### src/rtl/dpram_arb_pkg.sv
// Shared types and constants for the two-master arbiter on the dual-port RAM's port A.
package dpram_arb_pkg;

  localparam int DEF_ADDR_W = 8;
  localparam int DEF_DATA_W = 32;
  localparam int BEAT_W     = 4;

  typedef enum logic [1:0] {
    IDLE = 2'd0,
    OWN0 = 2'd1,
    OWN1 = 2'd2
  } owner_e;

endpackage

### src/rtl/dpram_arbiter.sv
// Round-robin, burst-bounded arbiter sharing RAM port A between two valid/ready masters,
// with a 1-cycle read-response channel per master.
module dpram_arbiter
  import dpram_arb_pkg::*;
#(
  parameter int ADDR_W    = DEF_ADDR_W,
  parameter int DATA_W    = DEF_DATA_W,
  parameter int MAX_BURST = 4
) (
  input  logic              clk,
  input  logic              rst_n,
  input  logic              req0_valid,
  output logic              req0_ready,
  input  logic              req0_we,
  input  logic [ADDR_W-1:0] req0_addr,
  input  logic [DATA_W-1:0] req0_wdata,
  output logic              rsp0_valid,
  output logic [DATA_W-1:0] rsp0_rdata,
  input  logic              req1_valid,
  output logic              req1_ready,
  input  logic              req1_we,
  input  logic [ADDR_W-1:0] req1_addr,
  input  logic [DATA_W-1:0] req1_wdata,
  output logic              rsp1_valid,
  output logic [DATA_W-1:0] rsp1_rdata,
  output logic [ADDR_W-1:0] ram_address,
  output logic [DATA_W-1:0] ram_data,
  output logic              ram_wren,
  input  logic [DATA_W-1:0] ram_q
);

  localparam logic [BEAT_W-1:0] BURST_LIM = BEAT_W'(MAX_BURST);
  localparam logic [BEAT_W-1:0] BEAT_SAT  = '1;

  owner_e            state_q, state_d;
  logic [BEAT_W-1:0] beat_cnt_q, beat_cnt_d;
  logic              last_served_q, last_served_d;
  logic              pend0_q, pend0_d;
  logic              pend1_q, pend1_d;

  logic gnt_valid;
  logic gnt_port;

  // Grant selection. Held off while reset is asserted so the RAM pins and
  // ready outputs are quiet even if masters already present requests.
  always_comb begin
    // NOTE: every signal gets a default before any branch, so no latch is inferred.
    gnt_valid = 1'b0;
    gnt_port  = 1'b0;
    if (rst_n) begin
      unique case (state_q)
        OWN0: begin
          if (req0_valid && beat_cnt_q < BURST_LIM) begin
            gnt_valid = 1'b1; gnt_port = 1'b0;
          end else if (req1_valid) begin
            gnt_valid = 1'b1; gnt_port = 1'b1;
          end else if (req0_valid) begin
            gnt_valid = 1'b1; gnt_port = 1'b0;
          end
        end
        OWN1: begin
          if (req1_valid && beat_cnt_q < BURST_LIM) begin
            gnt_valid = 1'b1; gnt_port = 1'b1;
          end else if (req0_valid) begin
            gnt_valid = 1'b1; gnt_port = 1'b0;
          end else if (req1_valid) begin
            gnt_valid = 1'b1; gnt_port = 1'b1;
          end
        end
        default: begin
          if (req0_valid && req1_valid) begin
            gnt_valid = 1'b1; gnt_port = ~last_served_q;
          end else if (req0_valid) begin
            gnt_valid = 1'b1; gnt_port = 1'b0;
          end else if (req1_valid) begin
            gnt_valid = 1'b1; gnt_port = 1'b1;
          end
        end
      endcase
    end
  end

  always_comb begin
    req0_ready  = gnt_valid & ~gnt_port;
    req1_ready  = gnt_valid &  gnt_port;
    ram_address = '0;
    ram_data    = '0;
    ram_wren    = 1'b0;
    if (gnt_valid) begin
      ram_address = gnt_port ? req1_addr  : req0_addr;
      ram_data    = gnt_port ? req1_wdata : req0_wdata;
      ram_wren    = gnt_port ? req1_we    : req0_we;
    end
  end

  always_comb begin
    state_d       = IDLE;
    beat_cnt_d    = '0;
    last_served_d = last_served_q;
    if (gnt_valid) begin
      state_d       = gnt_port ? OWN1 : OWN0;
      last_served_d = gnt_port;
      // Continuing owner extends its burst; a new owner starts at one beat.
      if (state_d == state_q)
        beat_cnt_d = (beat_cnt_q == BEAT_SAT) ? BEAT_SAT : beat_cnt_q + 1'b1;
      else
        beat_cnt_d = BEAT_W'(1);
    end
    pend0_d = req0_valid & req0_ready & ~req0_we;
    pend1_d = req1_valid & req1_ready & ~req1_we;
  end

  // NOTE: sequential state uses non-blocking assignments only, so every flop
  // samples its pre-edge inputs regardless of process evaluation order.
  always_ff @(posedge clk or negedge rst_n) begin
    if (!rst_n) begin
      state_q       <= IDLE;
      beat_cnt_q    <= '0;
      last_served_q <= 1'b1;
      pend0_q       <= 1'b0;
      pend1_q       <= 1'b0;
    end else begin
      state_q       <= state_d;
      beat_cnt_q    <= beat_cnt_d;
      last_served_q <= last_served_d;
      pend0_q       <= pend0_d;
      pend1_q       <= pend1_d;
    end
  end

  // The RAM's registered output lines up with the pending flag one cycle after acceptance.
  always_comb begin
    rsp0_valid = pend0_q;
    rsp1_valid = pend1_q;
    rsp0_rdata = pend0_q ? ram_q : '0;
    rsp1_rdata = pend1_q ? ram_q : '0;
  end

endmodule
### config.mk
export PLATFORM = asap7
export DESIGN_NAME = dpram_arbiter
export DESIGN_NICKNAME = d
export VERILOG_FILES = /design/src/rtl/dpram_arb_pkg.sv /design/src/rtl/dpram_arbiter.sv
export SDC_FILE = /design/constraint.sdc
export NUM_CORES = 1
export LEC_CHECK = 0
export BUFFER_PORTS_ARGS = -buffer_cell BUFx2_ASAP7_75t_R
export CORE_ASPECT_RATIO = 0.75
export CORE_MARGIN = 1
export CORE_UTILIZATION = 39
export CORNER = BC
export CTS_CLUSTER_DIAMETER = 25
export DETAILED_ROUTE_END_ITERATION = 8
export GPL_TIMING_DRIVEN = 0
export MAX_ROUTING_LAYER = M5
export PLACE_DENSITY = 0.93
export SETUP_SLACK_MARGIN = 50.0
export SLEW_MARGIN = 5
export SYNTH_ARGS = -nofsm -noshare
export SYNTH_HDL_FRONTEND = slang
export SYNTH_SLANG_ARGS = --single-unit
### constraint.sdc
# times in ps, capacitances in fF
create_clock -name clk -period 232 [get_ports clk]
set_clock_uncertainty 20 [all_clocks]
set_input_delay 11.6 -clock clk [delete_from_list [all_inputs] [get_ports clk]]
set_output_delay 11.6 -clock clk [all_outputs]
set_load 1 [all_outputs]
==> Word-level counts from Yosys, hierarchy flattened <==
Index checks and enable logic that the tools add are counted.
{ "totals": {"register_bits": 9, "elab_cells": 52, "out_inout_bits": 109} }
{ "classes": {"n_eq_ne": 4, "n_reduce_logical": 3, "n_addsub": 1, "n_mux": 28, "magnitude_cmp": 1, "bitwise": 10} }
{ "ops": {"columns": ["cell", "count"], "rows": [
  ["32-bit 2-to-1 mux", 4],
  ["8-bit 2-to-1 mux", 2],
  ["1-bit 2-to-1 mux", 15],
  ["4-bit 2-to-1 mux", 3],
  ["1-bit bitwise AND", 6],
  ["4-bit by 1-bit adder with 4-bit output, second input constant", 1],
  ["4-bit == test, second input constant", 1],
  ["4-bit by 3-bit less-than comparator with 1-bit output, second input constant", 1],
  ["2-bit 2-to-1 mux", 2],
  ["1-bit NOT", 4],
  ["1-bit one-hot mux with 2 select lines", 2],
  ["1-bit logical AND", 3],
  ["2-bit by 1-bit == test with 1-bit output, second input constant", 1],
  ["2-bit == test", 1],
  ["2-bit == test, second input constant", 1]
]} }

==> Depth between registers and ports, before layout <==
Gate-level depths: netlist of the first run.
{ "logic_depth": {"word_depth": 9, "mapped_depth": 7, "depth_no_buf": 5} }

==> Worst setup path after synthesis of the first run <==
No wires, ideal clock.
{ "synth_timing": {"path_type": "register -> output", "start": "reg state_q[0]", "end": "out ram_address[0]", "t_required_ps": 200.4, "setup_slack_ps": 26.6, "t_arrival_ps": 173.8, "path_stages_with_launch": 7, "n_path_buf": 2, "cell_sequence": "DFFASRHQNx1 -> XNOR2x2 -> AO31x2 -> OR3x1 -> BUFx6f -> BUFx6f -> AO21x2"} }
{ "synth_via": {"elab_chain_cells": 5, "word_cells_on_any_way": 8} }
{ "synth_rtl": {"columns": ["item", "line", "source"], "rows": [
  ["from (decl)", "dpram_arbiter.sv:35", "owner_e state_q, state_d;"],
  ["from (signal assigned)", "dpram_arbiter.sv:123", "state_q <= state_d;"],
  ["2-bit == test / 2-bit by 1-bit == test with 1-bit output (equally long branches)", "dpram_arbiter.sv:51", "unique case (state_q)"],
  ["1-bit one-hot mux with 2 select lines", "dpram_arbiter.sv:51", null],
  ["1-bit 2-to-1 mux", "dpram_arbiter.sv:50", "if (rst_n) begin"],
  ["8-bit 2-to-1 mux", "dpram_arbiter.sv:90", "ram_address = gnt_port ? req1_addr : req0_addr;"],
  ["8-bit 2-to-1 mux *", "dpram_arbiter.sv:89", "if (gnt_valid) begin"],
  ["to (decl)", "dpram_arbiter.sv:26", "output logic [ADDR_W-1:0] ram_address,"]
]} }
Mark *: on every way between the ends. The rest lies on a longest branch, timed or not.

==> Worst setup path in the final report of the first run <==
{ "layout_timing": {"start": "reg state_q[0]", "end": "out ram_data[23]"} }
{ "layout_via": {"elab_chain_cells": 5, "word_cells_on_any_way": 8} }
{ "layout_rtl": {"columns": ["item", "line", "source"], "rows": [
  ["2-bit == test / 2-bit by 1-bit == test with 1-bit output (equally long branches)", "dpram_arbiter.sv:51", null],
  ["1-bit one-hot mux with 2 select lines", "dpram_arbiter.sv:51", null],
  ["1-bit 2-to-1 mux", "dpram_arbiter.sv:50", null],
  ["32-bit 2-to-1 mux", "dpram_arbiter.sv:91", "ram_data = gnt_port ? req1_wdata : req0_wdata;"],
  ["32-bit 2-to-1 mux *", "dpram_arbiter.sv:89", null],
  ["to (decl)", "dpram_arbiter.sv:27", "output logic [DATA_W-1:0] ram_data,"]
]} }
Marks and branches as above.

==> impl_metrics.json, run 1 <==
{
  "post-route-min-period_ps": 249,
  "place_congestion": 0.625,
  "dr_wl_m3_um": 452,
  "ff2ff_setup_slack_ps": 20,
  "critPathKind": "reg2out",
  "cp_top_family": "flip-flops",
  "postSynthCellCount": 273,
  "synth_seq_area_share": 0.120,
  "wirelength_um": 1100,
  "slew_violations": 0,
  "tightest_slew_ps": 45.3,
  "path_clk_slew_ps": 13,
  "grt_max_degree": 11,
  "syn_area_per_cell_um2": 0.104,
  "synth.area.top_cells": "AND2x2, AND4x1, AO21x2, DFFASRHQNx1, BUFx2",
  "clockRootBuffer": "BUFx2",
  "p_leak_nw": 37.3,
  "drcViolationCount": 0,
  "finalSetupViolations": 42,
  "hold_violations": 0,
  "worst_slack_ps": -17.2,
  "finalInstanceArea_um2": 49.8,
  "grt_pass1_wl_um": 1670,
  "antenna_left": 0,
  "yosysTopAreaCell": "AND2x2",
  "start_util": 0.398,
  "nets": 651,
  "min_path_type": "in2reg",
  "dp_hpwl_um": 934,
  "cp_max_fo": 10,
  "h-tree-depth": 1,
  "critPathArrivalTime_ps": 218,
  "first_pass_iters": 3,
  "tns_ps": -621,
  "synth_top_area_share": 0.333,
  "crit_slowest_cell": "DFFASRHQNx1",
  "dieArea_um2": 111,
  "track_usage": 0.149,
  "syn-cell-area_um2": 28.4,
  "layout_common_cells": "BUFx2, AND2x2, AND4x1, AO21x2, BUFx3",
  "layout_commonest_cell": "BUFx2",
  "slowest_delay_ps": 53,
  "cts_sinks": 9,
  "grt_pass1_vias": 3576,
  "synth-seq-cells": 9,
  "rows": 27,
  "wl_m2_um": 359,
  "violations": "setup timing",
  "ir_drop_v": 0.00205,
  "die_w_um": 11.8,
  "path_cells": "XNOR2x2 > AO31x2 > OR3x1 > BUFx6f > BUFx6f > AO21x2 > BUFx2",
  "cts_buffer_depth": 2,
  "top_layer": "M5",
  "rsz0062_at_grt": "yes",
  "status": "complete, but fails checks",
  "whs_ps": 4.53,
  "grt_overflow_total": 0,
  "core_um2": 71.3,
  "n_antenna_cell": 0,
  "crit_path_start_kind": "flop",
  "critPathCaptureType": "output pin",
  "ioPinCount": 227,
  "maxCapViolCount": 0,
  "crit_buf_inv": 3,
  "synthDistinctLibCells": 27,
  "wl_per_cell_um": 1.88,
  "p_per_area_nw_per_um2": 6850,
  "dr_total_vias": 3574,
  "drive_gt1_frac": 0.831,
  "cts_tree": "built",
  "syn_to_final_growth_pct": 75.5,
  "clock.fmax_mhz": 4010,
  "insertion_delay_ps": 28,
  "maxSlewHeadroom": 0.858,
  "viasPerCell": 6.10,
  "wl_m4_um": 178,
  "cts-buffers-inserted": 3,
  "cp_data_required_time_ps": 200,
  "path_common_cell": "BUFx6f",
  "port_buffers": 226,
  "yosys_warnings": 1,
  "dpl_worst_slack_ps": 5.05,
  "initialDrtViolationCount": 43,
  "finalCritPeriodShare": 1.07,
  "dieHeight_um": 9.39,
  "place_area_um2": 47.0
}
[metrics by stage]
step	util	total power, mW	cells
final	0.699	0.341	586
after global routing	0.699	0.354	586
after CTS	0.692	0.336	585
after detailed placement	0.659	0.281	561
after global placement	0.659	0.278	561
after floorplan	-	0.178	281
[repair_timing]
item / in CTS / in global routing
setup buffers: 9 / 1
resized for setup: 19 / 18
pin swaps: 3 / 3
gates cloned: 1 / 0
hold buffers: 10 / 0
hold endpoints to repair: 11 / 0
endpoints found under the setup margin: 52 / 52
[routing by layer]
layer / vias to the layer above / track usage
M6: 0 / -
M3: 301 / 0.217
M5: 0 / 0.0614
M4: 108 / 0.0615
M2: 1714 / 0.225
M7: - / -
M1: 1451 / -
[synthesized netlist by cell type]
master         n
XNOR2x2        1
AO21x2        37
AND3x1         1
AND5x1         1
NOR2x1         2
NOR3x1         1
OAI21x1        1
AOI21x1        1
AND2x2       108
AO31x2         1
AND4x1        43
BUFx6f         7
AND2x4         1
TIEHIx1        1
OA21x2         3
AO21x1         4
OA211x2        4
OR4x1          6
DFFASRHQNx1    9
BUFx3          4
NAND2x1        3
INVx1          9
OA31x2         2
INVx3          1
XOR2x2         1
OR3x1          2
BUFx2         19
[kinds of logic (layout without fill, tap and decap cells)]
logic type,after synthesis,in the layout,synth area share
AOI/OAI and AO/OA,53,53,0.205
buffers and inverters,40,291,0.114
and+or+nand+nor,168,168,0.549
DFF,9,9,0.120
xor gates and xnor gates,2,2,0.0113
other,1,9,0.00154
[worst min-delay path, stage by stage]
cell and delay (ps):
BUFx2 10, BUFx2 11, BUFx2 13, BUFx2 13
NOR2x1 7
[power breakdown]
| part | switching, mW | internal [mW] |
|---|---|---|
| combinational | 0.0947 | 0.157 |
| sequential | 0.00451 | 0.0423 |
| clock | 0.0199 | 0.0228 |
[area by class of cell]
class / count / area (um2)
Multi-Input combinational cell: 223 / 21.7
Fill cell: 438 / 21.5
Timing Repair Buffer: 247 / 18.7
Sequential cell: 9 / 3.41
Buffer: 30 / 3.21
Tap cell: 54 / 1.57
Inverter: 10 / 0.481
Tie cell: 9 / 0.394
Clock buffer: 4 / 0.292
[state kept, by name (all words and copies together), names as in the netlist]
name / cells
last_served_q: 1
rsp1_valid: 1
state_q: 2
rsp0_valid: 1
beat_cnt_q: 4
[final timing paths]
kind | from | endpoint | cells past startpoint
worst min-delay path | req1_we | rsp1_valid | 5
worst max register to register | state_q[0] | beat_cnt_q[0] | 7
worst max-delay path | state_q[0] | ram_data[23] | 7
worst min register to register | last_served_q | last_served_q | 1
min in group asynchronous | rst_n | state_q[0] | 5
max in group asynchronous | rst_n | last_served_q | 5
Note: power is estimated with default switching activity, not from simulation.
==> run 2: changes to the inputs <==
--- a/config.mk
+++ b/config.mk
@@ -6,7 +6,6 @@
 export NUM_CORES = 1
 export LEC_CHECK = 0
 export BUFFER_PORTS_ARGS = -buffer_cell BUFx2_ASAP7_75t_R
-export CORE_ASPECT_RATIO = 0.75
 export CORE_MARGIN = 1
 export CORE_UTILIZATION = 39
 export CORNER = BC
@@ -14,7 +13,7 @@
 export DETAILED_ROUTE_END_ITERATION = 8
 export GPL_TIMING_DRIVEN = 0
 export MAX_ROUTING_LAYER = M5
-export PLACE_DENSITY = 0.93
+export PLACE_DENSITY = 0.84
 export SETUP_SLACK_MARGIN = 50.0
 export SLEW_MARGIN = 5
 export SYNTH_ARGS = -nofsm -noshare
==> impl_metrics.json, run 2 (synthesized netlist as in run 1, its figures left out) <==
{
  "n_antenna_cell": 0,
  "wl_per_cell_um": 1.83,
  "cts_tree": "built",
  "cp_data_required_time_ps": 200,
  "r2r-start": "state_q[0]",
  "tightest_slew_ps": 44.9,
  "grt_pass1_vias": 3471,
  "maxCapViolCount": 0,
  "hold_start": "req1_we",
  "dieArea_um2": 111,
  "finalCritPeriodShare": 1.10,
  "p_per_area_nw_per_um2": 6850,
  "start_util": 0.400,
  "slew_violations": 0,
  "crit_buf_inv": 3,
  "ioPinCount": 227,
  "worst_slack_ps": -22.8,
  "grt_overflow_total": 0,
  "critPathCaptureType": "output pin",
  "slowest_delay_ps": 57,
  "r2r_end": "beat_cnt_q[0]",
  "dpl_worst_slack_ps": 4.96,
  "dp_hpwl_um": 940,
  "post-route-min-period_ps": 255,
  "clockRootBuffer": "BUFx2",
  "critPathKind": "reg2out",
  "crit_slowest_cell": "DFFASRHQNx1",
  "dp_cells": 569,
  "top_register": "beat_cnt_q",
  "dr_total_vias": 3624,
  "min_path_type": "in2reg",
  "whs_ps": 6.29,
  "seq_area_um2": 3.41,
  "h-tree-depth": 1,
  "cp_max_fo": 5,
  "viasPerCell": 6.06,
  "path_clk_slew_ps": 12,
  "maxSlewHeadroom": 0.860,
  "holdPathEnd": "rsp1_valid",
  "critPathArrivalTime_ps": 223,
  "drcViolationCount": 0,
  "port_buffers": 226,
  "syn_to_final_growth_pct": 80.2,
  "crit_path_start_kind": "flop",
  "rows": 31,
  "p_leak_nw": 38.7,
  "hold_violations": 0,
  "wirelength_um": 1100,
  "status": "complete, but fails checks",
  "n_fill_cell": 429,
  "clock.fmax_mhz": 3920,
  "dieHeight_um": 10.5,
  "drive_gt1_frac": 0.840,
  "grt_pass1_wl_um": 1650,
  "reg2regPathDepth": 7,
  "insertion_delay_ps": 28,
  "largest_register_ffs": 4,
  "track_usage": 0.150,
  "final_core_util": 0.720,
  "layout_common_cells": "BUFx2, AND2x2, BUFx3, AND4x1, AO21x2",
  "path_cells": "XNOR2x2 > AO31x2 > OR3x1 > BUFx2 > BUFx12f > AO21x2 > BUFx2",
  "cts_buffer_depth": 2,
  "cp_top_family": "flip-flops",
  "ff2ff_setup_slack_ps": 11,
  "final_cell_count_no_fill": 598,
  "min_path_cells": 5,
  "grt_max_degree": 11,
  "largestRegisters": "beat_cnt_q x4, state_q x2",
  "place_congestion": 0.618,
  "core_um2": 71.0,
  "layout_commonest_cell": "BUFx2",
  "first_pass_iters": 3,
  "cts_sinks": 9,
  "nets": 655,
  "rsz0062_at_grt": "yes",
  "finalSetupViolations": 43,
  "initialDrtViolationCount": 26,
  "multi_input_area_um2": 22.0,
  "antenna_left": 0,
  "ir_drop_v": 0.00183,
  "die_w_um": 10.5,
  "violations": "setup timing",
  "cts-buffers-inserted": 3,
  "path_common_cell": "BUFx2"
}
[run 2: cell types whose count changed in the layout (fill, tap and decap cells not counted), moves of 2 or more]
cell	delta
BUFx3	+18
BUFx2	-15
BUFx12f	+2
INVx2	+2
INVx1	-2
BUFx6f	-2
[run 2: stage by stage]
stage	TNS (ps)	power (mW)	area [um2]
floorplan	0	0.178	28.9
global route	-1130	0.362	51.1
finish	-881	0.350	51.1
global placement	0	0.280	47.2
detailed placement	0	0.282	47.2
CTS	-797	0.341	49.8
[run 2: how the worst max path moves through the flow]
stage | start | to | cells past startpoint
after floorplan | state_q[1] | ram_address[4] | 6
after global placement | state_q[1] | ram_data[13] | 7
after detailed placement | state_q[1] | ram_data[13] | 7
after CTS | state_q[0] | ram_data[24] | 7
after global routing | state_q[0] | ram_address[0] | 7
final | state_q[0] | ram_data[24] | 7
[run 2: worst reg2reg max path: cells and delay by family (launching register included)]
kind	cells	stage delay, ps
DFF	1	57
buffers and inverters	3	44
AOI/OAI and AO/OA	2	33
xor gates and xnor gates	1	31
and+or+nand+nor	1	24
[run 2: area by class of cell]
type / instances / share of cell area
Sequential cell: 9 / 0.0667
Inverter: 10 / 0.00970
Buffer: 30 / 0.0699
Timing Repair Buffer: 251 / 0.375
Multi-Input combinational cell: 223 / 0.430
Clock buffer: 4 / 0.00570
Tie cell: 9 / 0.00770
Tap cell: 62 / 0.0354
[run 2: power breakdown]
group          switching, mW  leakage (nW)  internal [mW]
sequential           0.00416         0.958         0.0423
combinational         0.0968          37.6          0.165
clock                 0.0193         0.174         0.0228
total                  0.120          38.7          0.230
[run 2: timing repair]
item | 4_1_cts | 5_1_grt
cloned | 2 | 0
resized for setup | 31 | 28
pin swaps | 3 | 3
endpoints found under the hold margin | 11 | 0
hold buffers | 10 | 0
endpoints found under the setup margin | 52 | 52
setup buffers | 6 | 7
[run 2: layer usage]
metal  wire, um  vias up  global-route usage
M2          354     1735               0.223
M7            0        -                   -
M6            0        0                   -
M1            -     1459                   -
M3          473      323               0.230
M4          181      107              0.0636
M5           88        0              0.0467
==> run 3: changes to the inputs <==
--- a/config.mk
+++ b/config.mk
@@ -7,13 +7,12 @@
 export LEC_CHECK = 0
 export BUFFER_PORTS_ARGS = -buffer_cell BUFx2_ASAP7_75t_R
 export CORE_MARGIN = 1
-export CORE_UTILIZATION = 39
+export CORE_UTILIZATION = 28
 export CORNER = BC
 export CTS_CLUSTER_DIAMETER = 25
 export DETAILED_ROUTE_END_ITERATION = 8
 export GPL_TIMING_DRIVEN = 0
 export MAX_ROUTING_LAYER = M5
-export PLACE_DENSITY = 0.84
 export SETUP_SLACK_MARGIN = 50.0
 export SLEW_MARGIN = 5
 export SYNTH_ARGS = -nofsm -noshare
==> impl_metrics.json, run 3 (synthesized netlist as in run 1, its figures left out) <==
{
  "place_congestion": 0.595,
  "layout_common_cells": "BUFx2, AND2x2, BUFx3, AND4x1, AO21x2",
  "viasPerCell": 5.76,
  "rows": 36,
  "die_w_um": 12.1,
  "grt_pass1_vias": 3462,
  "slew_violations": 0,
  "ioPinCount": 227,
  "wl_per_cell_um": 1.94,
  "min_path_type": "in2reg",
  "critPathCaptureType": "output pin",
  "grt_max_degree": 11,
  "h-tree-depth": 1,
  "worst_slack_ps": -23.2,
  "rsz0062_at_grt": "yes",
  "tightest_slew_ps": 43.5,
  "dpl_worst_slack_ps": 5.57,
  "clockRootBuffer": "BUFx2",
  "wl_m2_um": 438,
  "tns_ps": -890,
  "cp_max_fo": 10,
  "first_pass_iters": 3,
  "grt_pass1_wl_um": 1780,
  "cts-buffers-inserted": 3,
  "crit_path_start_kind": "flop",
  "use_m4": 0.0502,
  "layout_commonest_cell": "BUFx2",
  "finalSetupViolations": 43,
  "wirelength_um": 1180,
  "nets": 653,
  "insertion_delay_ps": 29,
  "drive_gt1_frac": 0.833,
  "ir_drop_v": 0.00229,
  "port_buffers": 226,
  "antenna_left": 0,
  "dieArea_um2": 146,
  "post-route-min-period_ps": 255,
  "clock.fmax_mhz": 3920,
  "violations": "setup timing",
  "syn_to_final_growth_pct": 80.5,
  "dr_wl_m3_um": 472,
  "cts_tree": "built",
  "maxCapViolCount": 0,
  "initialDrtViolationCount": 45,
  "critPathArrivalTime_ps": 224,
  "top_register": "beat_cnt_q",
  "largestRegisters": "beat_cnt_q x4, state_q x2",
  "n_antenna_cell": 0,
  "cp_data_required_time_ps": 200,
  "track_usage": 0.121,
  "finalCritPeriodShare": 1.10,
  "cts_sinks": 9,
  "maxSlewHeadroom": 0.864,
  "use_m3": 0.166,
  "m2_usage": 0.206,
  "critPathKind": "reg2out",
  "largest_register_ffs": 4,
  "dieHeight_um": 12.1,
  "drcViolationCount": 0,
  "dp_hpwl_um": 1010,
  "grt_overflow_total": 0,
  "cts_buffer_depth": 2,
  "path_clk_slew_ps": 15,
  "wl_m4_um": 184,
  "p_per_area_nw_per_um2": 7410,
  "hold_violations": 0,
  "dr_total_vias": 3493,
  "start_util": 0.292,
  "grt_most_used_layer": "M2",
  "p_leak_nw": 38.3,
  "core_um2": 97.1,
  "status": "complete, but fails checks"
}
-- run 3: stage by stage --
stage	power, mW	hold slack (ps)	util	instance area (um2)	cells
finish	0.379	3.27	0.527	51.2	606
floorplan	0.178	-34.2	-	28.9	281
detailed placement	0.283	-3.88	0.489	47.5	579
CTS	0.363	3.03	0.510	49.5	599
global route	0.394	3.56	0.527	51.2	606
global placement	0.282	-3.69	0.489	47.5	579
-- run 3: per-layer routing --
metal	part of all wire	up-vias
M7	0	-
M6	0	0
M5	0.070	0
M4	0.16	70
M3	0.40	288
M2	0.37	1680
M1	-	1455
-- run 3: final timing paths --
path	cells past startpoint	from	endpoint	slack, ps
hold / removal	5	req1_we	rsp1_valid	3
hold reg to reg	1	last_served_q	last_served_q	24
max in group asynchronous	5	rst_n	last_served_q	157
setup / recovery	7	state_q[1]	ram_data[30]	-23
setup reg to reg	8	state_q[1]	beat_cnt_q[0]	4
min in group asynchronous	5	rst_n	state_q[1]	10
-- run 3: what timing repair did --
action                                  in CTS  in global routing
gates resized for setup                     18                 47
cloned                                       0                  1
endpoints found under the setup margin      52                 86
hold buffers                                10                  0
setup buffers                                6                  6
pin swaps                                    1                  5
hold endpoints to repair                    11                  0
-- run 3: final cells by class --
cell class | count | area, um2
plain buffers | 30 | 3.53
clock buffers | 4 | 0.452
fillers | 583 | 45.9
inverters | 10 | 0.496
multi-input cells | 223 | 21.7
flip-flops and latches | 9 | 3.41
well taps | 72 | 2.10
tie cells | 9 | 0.394
repair buffers | 249 | 19.1
-- run 3: critical path, cell delays in order, from the launching register on --
cell and delay, ps:
DFFASRHQNx1 55, XNOR2x2 30, AO31x2 15, OR3x1 25
BUFx6f 19, BUFx12f 16, AO21x2 18, BUFx3 13
-- run 3: report_power, final --
part	switching, mW	total [mW]	internal [mW]
clock	0.0227	0.0689	0.0461
combinational	0.0970	0.264	0.167
sequential	0.00452	0.0468	0.0423
total	0.124	0.379	0.255
